`config.mk`:
```
export PLATFORM = ihp-sg13g2
export DESIGN_NAME = input_conditioner
export DESIGN_NICKNAME = d
export VERILOG_FILES = /design/src/rtl/input_conditioner.sv
export SDC_FILE = /design/constraint.sdc
export NUM_CORES = 1
export LEC_CHECK = 0
export ABC_CLOCK_PERIOD_IN_PS = 1000
export BUFFER_PORTS_ARGS = -buffer_cell sg13g2_buf_4
export CORE_MARGIN = 18
export CORE_UTILIZATION = 40
export DETAILED_ROUTE_END_ITERATION = 8
export HOLD_SLACK_MARGIN = 0.08
export SLEW_MARGIN = 20
export SYNTH_ARGS = -nofsm -noshare
export SYNTH_HDL_FRONTEND = slang
export SYNTH_SLANG_ARGS = --single-unit
```
`constraint.sdc`:
```
create_clock -name clk -period 1 [get_ports clk]
set_input_delay 0.25 -clock clk [delete_from_list [all_inputs] [get_ports clk]]
set_output_delay 0.25 -clock clk [all_outputs]
set_load 0.05 [all_outputs]
```
`src/rtl/input_conditioner.sv`:
```
// Synchronises and debounces N_CH raw switch/button lines into clean levels.
// Optional INCOND_EDGE_EN adds registered one-cycle rise/fall pulses per channel.
module input_conditioner #(
    parameter  int N_CH           = 4,
    parameter  int TICK_DIV       = 1,
    parameter  int DEBOUNCE_TICKS = 4,
    localparam int CNT_W          = $clog2(DEBOUNCE_TICKS + 1)
) (
    input  logic            clk,
    input  logic            nrst,
    input  logic [N_CH-1:0] raw_in,
    output logic [N_CH-1:0] level,
    output logic [N_CH-1:0] pending,
    output logic            tick
`ifdef INCOND_EDGE_EN
    ,
    output logic [N_CH-1:0] rise,
    output logic [N_CH-1:0] fall
`endif
);

    localparam int PRE_W = (TICK_DIV > 1) ? $clog2(TICK_DIV) : 1;
    localparam logic [PRE_W-1:0] PRE_LAST = PRE_W'(TICK_DIV - 1);
    localparam logic [CNT_W-1:0] CNT_LAST = CNT_W'(DEBOUNCE_TICKS - 1);

    typedef enum logic {
        ST_STABLE  = 1'b0,
        ST_PENDING = 1'b1
    } state_t;

    logic [PRE_W-1:0] pre_q, pre_d;
    logic             tick_q, tick_d;
    logic [N_CH-1:0]  sync1_q, sync2_q;

    // tick_q is high exactly while the prescaler sits at its last count
    always_comb begin
        pre_d  = (pre_q == PRE_LAST) ? '0 : pre_q + 1'b1;
        tick_d = (pre_d == PRE_LAST);
    end

    always_ff @(posedge clk or negedge nrst) begin
        if (!nrst) begin
            pre_q   <= '0;
            tick_q  <= 1'b0;
            sync1_q <= '0;
            sync2_q <= '0;
        end else begin
            pre_q   <= pre_d;
            tick_q  <= tick_d;
            sync1_q <= raw_in;
            sync2_q <= sync1_q;
        end
    end

    assign tick = tick_q;

    genvar gi;
    generate
        for (gi = 0; gi < N_CH; gi++) begin : g_ch
            state_t           state_q, state_d;
            logic [CNT_W-1:0] cnt_q, cnt_d;
            logic             level_q, level_d;
            logic             mismatch;

            always_comb begin
                state_d  = state_q;
                cnt_d    = cnt_q;
                level_d  = level_q;
                mismatch = sync2_q[gi] ^ level_q;
                case (state_q)
                    ST_STABLE: begin
                        cnt_d = '0;
                        if (mismatch) begin
                            // The entry edge counts as a qualifying tick when tick is high
                            if (tick_q && (DEBOUNCE_TICKS == 1)) begin
                                level_d = ~level_q;
                            end else if (tick_q) begin
                                state_d = ST_PENDING;
                                cnt_d   = CNT_W'(1);
                            end else begin
                                state_d = ST_PENDING;
                            end
                        end
                    end
                    ST_PENDING: begin
                        if (!mismatch) begin
                            state_d = ST_STABLE;
                            cnt_d   = '0;
                        end else if (tick_q) begin
                            if (cnt_q == CNT_LAST) begin
                                level_d = ~level_q;
                                state_d = ST_STABLE;
                                cnt_d   = '0;
                            end else begin
                                cnt_d = cnt_q + 1'b1;
                            end
                        end
                    end
                    default: begin
                        state_d = ST_STABLE;
                        cnt_d   = '0;
                    end
                endcase
            end

            always_ff @(posedge clk or negedge nrst) begin
                if (!nrst) begin
                    state_q <= ST_STABLE;
                    cnt_q   <= '0;
                    level_q <= 1'b0;
                end else begin
                    state_q <= state_d;
                    cnt_q   <= cnt_d;
                    level_q <= level_d;
                end
            end

            assign level[gi]   = level_q;
            assign pending[gi] = (state_q == ST_PENDING);

`ifdef INCOND_EDGE_EN
            logic rise_q, rise_d;
            logic fall_q, fall_d;

            // Pulses line up with the first cycle the new level is visible
            always_comb begin
                rise_d = level_d & ~level_q;
                fall_d = ~level_d & level_q;
            end

            always_ff @(posedge clk or negedge nrst) begin
                if (!nrst) begin
                    rise_q <= 1'b0;
                    fall_q <= 1'b0;
                end else begin
                    rise_q <= rise_d;
                    fall_q <= fall_d;
                end
            end

            assign rise[gi] = rise_q;
            assign fall[gi] = fall_q;
`endif
        end
    endgenerate

endmodule

```
==> Yosys cells after proc, flatten, opt, wreduce, memory -nomap -nowiden <==
Cells that the tools add are included.
{ "word_totals": {"input_bits": 6, "ff_bits": 30, "wordCells": 88, "out_inout_bits": 9} }
{ "op_classes": {"eq_ne": 8, "add_sub_neg": 5, "mux": 42, "reduce_logical": 4, "bitwise": 13} }
{ "ops": {"columns": ["op", "count"], "rows": [
  ["2-to-1 mux 3 bit", 15],
  ["one-hot mux 3 bit (2 select lines)", 4],
  ["2-to-1 mux 1 bit", 19],
  ["AND reduction 4 bit", 4],
  ["adder 3 x 1 -> 3 bit, second input constant", 4],
  ["== test 3 x 2 -> 1 bit, second input constant", 4],
  ["!= test 3 bit, second input constant", 4],
  ["inverter 1 bit", 9],
  ["one-hot mux 1 bit (2 select lines)", 4],
  ["bitwise XOR 1 bit", 4],
  ["adder 1 bit, second input constant", 1]
]} }

==> Depth between registers and ports, before layout <==
Gate-level depths: netlist of run 1.
{ "depth": {"word_depth": 5, "ltp_mapped": 4, "ltp_nobuf": 3} }

==> Worst setup path before layout of run 1 <==
Ideal clock, no wire load.
{ "synth_timing": {"path_type": "reg2reg", "startpoint": "register tick_q (netlist: tick)", "endpoint": "register g_ch[0].level_q", "required_time_ps": 878, "setup_slack_ps": -1, "stages_incl_launch_ff": 5, "setup_ps": 122, "arrival_ps": 879, "n_path_buf": 1, "period_less_slack_ps": 1001, "path_cell_list": "dfrbpq_1 buf_16 nand3_1 nor3_2 mux2_1"} }
{ "synth_via": {"elab_chain_len": 1} }
{ "synth_rtl": {"columns": ["item", "line_no", "rtl"], "rows": [
  ["start: declaration", "32", "logic tick_q, tick_d;"],
  ["start signal: assignment", "49", "tick_q <= tick_d;"],
  ["AND reduction 4 bit (no line)", null, null],
  ["end signal: assignment", "114", "level_q <= level_d;"],
  ["end: declaration", "62", "logic level_q, level_d;"]
]} }
Every way passes these cells.
A chain may end at the register's enable or synchronous reset.

==> Worst setup path in the final report of run 1 <==
{ "layout_timing": {"startpoint": "register tick_q (netlist: tick)", "endpoint": "output port tick"} }
{ "layout_lines": {"columns": ["item", "line_no", "rtl"], "rows": [
  ["end: declaration", "14", "output logic tick"]
]} }
No word-level cell between the ends.

==> results of run 1 <==
## area by class of cell
class,count,area [um2],area share
tie,1,7.258,0.002978
timing repair buffer,21,257.6,0.1057
sequential,29,1422,0.5838
multi-input combinational,52,551.6,0.2264
clock inverter,3,16.33,0.006701
clock buffer,13,159.7,0.06552
inverter,4,21.77,0.008935
## sequential cells by signal, indices dropped and copies added (netlist names)
register / count
sync2_q: 4
tick: 1
g_ch.cnt_q: 12
sync1_q: 4
g_ch.state_q: 4
g_ch.level_q: 4
## cell usage in the layout (no fill, tap or decap), drive strengths merged
cell	n
buf	34
dfrbpq	29
nand2	12
nor3	12
nor2	8
xor2	8
inv	7
nand3	4
xnor2	4
mux2	4
tiehi	1
## critical path, cell delays in order, from the launching register on
cell	delay (ns)
dfrbpq_2	0.22
buf_1	0.12
buf_4	0.14
## per-stage QoR
stage	cell area, um2	setup slack, ns	utilization	power [mW]	cells
3_3_place_gp	2261	0.1732	0.4615	1.962	107
6_report	2437	0.05516	0.4974	2.615	123
5_1_grt	2437	0.01138	0.4974	2.715	123
2_1_floorplan	2107	0.1216	-	1.884	95
4_1_cts	2437	0.04578	0.4974	2.633	123
3_5_place_dp	2261	0.1410	0.4615	1.968	107
## layer usage
| layer | up-vias | global-route usage |
|---|---|---|
| Metal1 | 374 | - |
| Metal2 | 282 | 0.08736 |
| Metal3 | 6 | 0.05337 |
| Metal4 | 2 | 0 |
| Metal5 | - | 0 |
## final timing paths
check / startpoint / to / slack [ns] / cells after the start
worst max-delay path: tick$_DFF_PN0_ / tick / 0.06 / 2
worst min-delay path: raw_in[2] / sync1_q[2]$_DFF_PN0_ / 0.12 / 1
worst max register to register: tick$_DFF_PN0_ / g_ch[1].level_q$_DFFE_PN0P_ / 0.13 / 4
worst min register to register: sync1_q[3]$_DFF_PN0_ / sync2_q[3]$_DFF_PN0_ / 0.19 / 0
max in group asynchronous: nrst / g_ch[1].cnt_q[0]$_DFFE_PN0P_ / 0.52 / 2
min in group asynchronous: nrst / sync2_q[0]$_DFF_PN0_ / 0.38 / 2
## power groups by stage
stage	logic (mW)	registers [mW]	clock network, mW
2_1_floorplan	0.171	1.71	0
3_3_place_gp	0.241	1.72	0
3_5_place_dp	0.244	1.72	0
4_1_cts	0.247	1.71	0.678
5_1_grt	0.264	1.71	0.736
6_report	0.244	1.71	0.665
## cells by family after synthesis
logic type	after synthesis	synth area share
buffers and inverters	13	0.05948
muxes	4	0.03448
xor gates and xnor gates	12	0.08276
DFF	29	0.6750
and+or+nand+nor	36	0.1448
other	1	0.003448
==> reports/metrics.cfg, run 1 <==
[layout]
drive_gt1_frac = 0.2276
finalNetCount = 124
n_fill_cell = 272
area_growth_pct = 15.78
antenna_cells = 0

[synth]
ys_seq_area_frac = 0.6750
yosys-top-cells-count = dfrbpq_1 (29), nand2_1 (12), nor3_1 (10)
synth_cell_type_count = 13
synth.most_common_cell = dfrbpq_1
synth_top_area_frac = 0.6750
syn_avg_cell_area_um2 = 22.15
synth-main-ff-cell = dfrbpq_1
yosys_register_bits = 29
syn_inst = 95
yosys_warnings = 1
synth.top_cells.by_area = dfrbpq_1 (68%), xor2_1 (5.5%), nor3_1 (4.3%)
synth_nets = 101
syn_area_um2 = 2105
yosysTopAreaCell = dfrbpq_1

[global_route]
grt_pass1_wl_mm = 4.204
grt_antenna_before_repair = 0
grt_pass1_vias = 710
grt_max_degree = 9
grt-ovfl-total = 0
grtUsageTotal = 0.03406

[pwr]
pwr-share-clk = 0.254
pwr-share-comb = 0.093
intPower_mw = 2.144
p_switching_mw = 0.4718
leakagePower_nw = 168.2
p_sw_frac = 0.1804
powerDensity_nw_per_um2 = 1073
ir_worst_vdd_mv = 6.234
pwr-share-seq = 0.653

[route]
dr_wl_metal4_um = 29
drc_errors = 0
ant_nets = 0
drt_wl_total_mm = 2.616
avgRoutedWirePerCell_um = 21.27
wl_metal2_mm = 1.462
first_pass_iters = 4
viasPerCell = 5.398
drtIter0Drc = 19
wl_metal3_mm = 1.123
vias = 664

[die]
ios = 15
start_util = 0.4296
dieWidth_um = 108.5
tap_cells = 0
core_area_um2 = 4899
die_h_um = 108.5
rows = 18
die_area_um2 = 11780

[clock_tree]
cts_resized = 0
cts-htree-levels = 3
cts_setup_buffers = 0
clk_path_buf_depth = 2
cts.sinks = 29
cts_hold_buf = 0
cts_tree = done
clk_pin_slew_ns = 0.04
clock_latency_ns = 0.21
cts_made_buffers = 9
cts-root-buf = buf_4

[outcome]
outcome = complete, no violations

[run]
max_cap_viol_count = 0

[timing]
slew_headroom = 0.9206
fin_tns_setup_ns = 0
hold_slack_ns = 0.1247
hold_viol = 0
tightestPinTransition_ns = 0.1990
rsz0062_at_grt = no
drv_slew = 0
drv_fanout = 0
max_freq_ghz = 1.058
final.min_clock_period_ns = 0.9448
setup_viol = 0
post-route-period-util = 0.9448
timing.clock.skew_ns = 0.003005

[worst_setup_path]
worstPathMaxFanout = 7
cp.required_ns = 0.75
crit_arrival_ns = 0.69
crit_type = reg -> out
startpoint_type = flip-flop
cp-end-kind = output port

[hold_path]
hold_class = in -> reg

[placed_design]
dp_hpwl_mm = 1.934
port_buffers = 14
gp_congestion = 0.4698

Note: power is estimated with default switching activity, not from simulation.
==> inputs of run 2 (changes only) <==
CORE_AREA = 18 18 81 84   (was not set)
CORE_MARGIN = not set   (was 18)
CORE_UTILIZATION = not set   (was 40)
DIE_AREA = 0 0 99 102   (was not set)
HOLD_SLACK_MARGIN = not set   (was 0.08)
PLACE_DENSITY = 0.84   (was not set)
==> reports/metrics.cfg, run 2 (synthesized netlist as in run 1, its figures left out) <==
[placed_design]
port_buffers = 14
dp_hpwl_mm = 2.042
gp_congestion = 0.4744

[worst_setup_path]
rr_startpoint = tick$_DFF_PN0_
cp.required_ns = 0.75
startpoint_type = flip-flop
crit_type = reg -> out
crit_arrival_ns = 0.68
critPathLaunch = tick$_DFF_PN0_
worstPathMaxFanout = 7
cp-end-kind = output port

[global_route]
grt_antenna_before_repair = 0
grt_pass1_vias = 762
grt_max_degree = 9
grt_pass1_wl_mm = 4.456
grtUsageTotal = 0.04370
grt-ovfl-total = 0

[pwr]
power_mw = 2.445
pwr-share-clk = 0.204
leakagePower_nw = 116.6
pwr-share-seq = 0.695
p_sw_frac = 0.1873
p_switching_mw = 0.4581
intPower_mw = 1.987
pwr-share-comb = 0.101
powerDensity_nw_per_um2 = 1013
ir_worst_vdd_mv = 6.052

[layout]
area_growth_pct = 14.74
antenna_cells = 0
n_fill_cell = 192
area.sequential_um2 = 1422
drive_gt1_frac = 0.2126
largest_reg_flops = 12
multi_input_area_um2 = 551.6
regMostFlops = g_ch.cnt_q
layout_commonest_cell = dfrbpq_1
finalNetCount = 128
final_cell_mix = dfrbpq_1 (28), buf_1 (14), buf_4 (14), nand2_1 (12)

[clock_tree]
cts.sinks = 29
cts_tree = done
cts-htree-levels = 3
clock_latency_ns = 0.22
clk_path_buf_depth = 2
clk_pin_slew_ns = 0.05
cts_made_buffers = 9
cts-root-buf = buf_2

[timing]
final.min_clock_period_ns = 0.9281
hold_viol = 0
slew_headroom = 0.9161
max_freq_ghz = 1.078
setup_viol = 0
rsz0062_at_grt = no
fin_tns_setup_ns = 0
post-route-period-util = 0.9281
timing.clock.skew_ns = 0.007503
drv_slew = 0
tightestPinTransition_ns = 0.2103
drv_fanout = 0

[die]
rows = 17
tap_cells = 0
die_area_um2 = 10100
dieWidth_um = 99
core_area_um2 = 4010
start_util = 0.5249
die_h_um = 102
ios = 15

[hold_path]
hold_start = raw_in[0]
hold_class = in -> reg

[route]
dr_wl_metal4_um = 27
wl_metal2_mm = 1.523
first_pass_iters = 4
avgRoutedWirePerCell_um = 20.79
vias = 682
drc_errors = 0
wl_metal3_mm = 1.089
drtIter0Drc = 29
ant_nets = 0
viasPerCell = 5.370
drt_wl_total_mm = 2.640

[run]
max_cap_viol_count = 0

[outcome]
outcome = complete, no violations

-- run 2: cell types whose count changed in the layout (fill, tap and decap cells not counted) --
cell   before  now
buf_1       9   14
buf_4      23   14
buf_2       2   10
-- run 2: cell type report --
| type | instances | area share |
|---|---|---|
| sequential | 29 | 0.5890 |
| multi-input combinational | 52 | 0.2284 |
| timing repair buffer | 25 | 0.1180 |
| clock buffer | 13 | 0.04583 |
| inverter | 4 | 0.009016 |
| clock inverter | 3 | 0.006762 |
| tie | 1 | 0.003005 |
-- run 2: final timing paths --
| path | to | slack [ns] | depth (start not counted) |
|---|---|---|---|
| min | sync1_q[0]$_DFF_PN0_ | 0.11 | 1 |
| min reg2reg | sync2_q[2]$_DFF_PN0_ | 0.20 | 0 |
| max reg2reg | g_ch[2].level_q$_DFFE_PN0P_ | 0.12 | 4 |
| max in group asynchronous | g_ch[0].state_q$_DFF_PN0_ | 0.50 | 2 |
| max | tick | 0.07 | 2 |
| min in group asynchronous | g_ch[1].cnt_q[2]$_DFFE_PN0P_ | 0.23 | 1 |
-- run 2: power by group through the flow --
stage,Clock [mW],Sequential [mW],Combinational [mW]
global route,0.569,1.71,0.268
finish,0.499,1.70,0.246
CTS,0.509,1.70,0.249
detailed placement,0,1.72,0.248
floorplan,0,1.71,0.171
global placement,0,1.72,0.239
-- run 2: routing by layer --
metal | vias to the layer above | part of all wire | GRT usage
Metal1 | 379 | - | -
Metal5 | - | 0 | 0
Metal4 | 0 | 0.010 | 0
Metal2 | 297 | 0.58 | 0.1081
Metal3 | 6 | 0.41 | 0.07023
-- run 2: through the flow --
step,hold WS [ns],util,cells,area [um2],worst slack (ns)
finish,0.1088,0.6023,127,2415,0.07193
global route,0.06899,0.6023,127,2415,0.007330
CTS,0.09805,0.6000,126,2406,0.02465
detailed placement,0.1845,0.5683,110,2279,0.1277
global placement,0.1845,0.5683,110,2279,0.1748
floorplan,0.1836,-,95,2107,0.1216
-- run 2: timing repair --
action                     in CTS  in global routing
hold endpoints to repair        0                  0
gates resized for setup         0                  1
setup endpoints to repair       0                  1
hold buffers                    0                  0
setup buffers                   0                  1
-- run 2: critical path, stage by stage, from the launching register on --
cell and delay (ns):
dfrbpq_2 0.22, buf_2 0.11, buf_4 0.13
==> inputs of run 3 (changes only) <==
BUFFER_PORTS_ARGS = not set   (was -buffer_cell sg13g2_buf_4)
DONT_BUFFER_PORTS = 1   (was not set)
PLACE_DENSITY = 0.79   (was 0.84)
==> reports/metrics.cfg, run 3 (synthesized netlist as in run 1, its figures left out) <==
[global_route]
grt_max_degree = 30
grt_pass1_wl_mm = 4.111
grt_pass1_vias = 677
grt_antenna_before_repair = 0
grt-ovfl-total = 0
grtUsageTotal = 0.03984

[die]
die_area_um2 = 10100
ios = 15
dieWidth_um = 99
start_util = 0.5249
tap_cells = 0
core_area_um2 = 4010
rows = 17
die_h_um = 102

[route]
viasPerCell = 5.655
drtIter0Drc = 33
drc_errors = 0
avgRoutedWirePerCell_um = 21.55
first_pass_iters = 4
ant_nets = 0
drt_wl_total_mm = 2.435
vias = 639

[outcome]
outcome = complete, no violations

[layout]
layout_commonest_cell = dfrbpq_1
largest_reg_flops = 12
finalCoreUtilization = 0.5529
finalNetCount = 114
regMostFlops = g_ch.cnt_q
area_growth_pct = 5.345
fin_cells = 113
final_cell_mix = dfrbpq_1 (28), buf_2 (13), nand2_1 (12), buf_1 (11), nor3_1 (10)
antenna_cells = 0
drive_gt1_frac = 0.1416

[pwr]
leakagePower_nw = 121.5
ir_worst_vdd_mv = 7.383
power_mw = 2.390
powerDensity_nw_per_um2 = 1078

[placed_design]
port_buffers = 0
gp_congestion = 0.4753
pre_cts_slack_ns = 0.1136
dp_hpwl_mm = 1.693
dpl.cell_count = 97

[timing]
rsz0062_at_grt = no
post-route-period-util = 0.9038
drv_slew = 0
hold_viol = 0
max_freq_ghz = 1.106
drv_fanout = 0
setup_slack_ns = 0.09617
setup_viol = 0
tightestPinTransition_ns = 0.2350
final.min_clock_period_ns = 0.9038
slew_headroom = 0.9063
timing.clock.skew_ns = 0.009406
fin_tns_setup_ns = 0

[worst_setup_path]
crit_arrival_ns = 0.65
critPathSlowestCell = buf_1
crit_type = reg -> out
worstPathMaxFanout = 3
cp-end-kind = output port
crit_buf_inv = 1
cp.required_ns = 0.75
path_cells = buf_1
reg2reg_slack_ns = 0.13
crit_path_max_incr_delay_ns = 0.22
startpoint_type = flip-flop
crit_family = buffers and inverters

[clock_tree]
cts_tree = done
cts-htree-levels = 3
cts_setup_buffers = 0
cts_hold_buf = 0
clk_pin_slew_ns = 0.06
cts.sinks = 29
cts-root-buf = buf_2
cts_made_buffers = 9
clock_latency_ns = 0.23
cts_resized = 0
clk_path_buf_depth = 2

[hold_path]
hold_class = in -> reg

[run]
max_cap_viol_count = 0

[run 3: cell types whose count changed in the layout (fill, tap and decap cells not counted), sizes merged]
cell	change
buf	-14
[run 3: metrics by stage]
stage	cell area [um2]	hold WS (ns)
final	2217	0.04269
after global routing	2217	0.008999
after CTS	2215	0.03735
after detailed placement	2088	0.1848
after global placement	2088	0.1850
after floorplan	2107	0.1836
[run 3: report_power, final]
group	switching, mW	total, mW	internal [mW]
registers	0.0372	1.70	1.66
logic	0.130	0.191	0.0604
clock network	0.272	0.502	0.230
[run 3: worst paths after layout]
path,end,depth (start not counted),from
max reg2reg,g_ch[1].level_q$_DFFE_PN0P_,4,tick$_DFF_PN0_
min reg2reg,sync2_q[3]$_DFF_PN0_,0,sync1_q[3]$_DFF_PN0_
max in group asynchronous,g_ch[3].level_q$_DFFE_PN0P_,0,nrst
max,pending[0],1,g_ch[0].state_q$_DFF_PN0_
min,sync1_q[1]$_DFF_PN0_,0,raw_in[1]
min in group asynchronous,sync1_q[1]$_DFF_PN0_,0,nrst
[run 3: cell type report]
class                           instances  area, um2
Multi-Input combinational cell         52      551.6
Fill cell                             214       1793
Sequential cell                        29       1422
Timing Repair Buffer                   11      87.09
Clock buffer                           13      110.7
Inverter                                4      21.77
Tie cell                                1      7.258
Clock inverter                          3      16.33
[run 3: layer usage]
metal / part of all wire / track usage / vias up / wire [um]
Metal1: - / - / 349 / -
Metal4: 0.0078 / 0 / 0 / 19
Metal3: 0.43 / 0.05648 / 4 / 1042
Metal2: 0.56 / 0.1081 / 286 / 1373
Metal5: 0 / 0 / - / 0
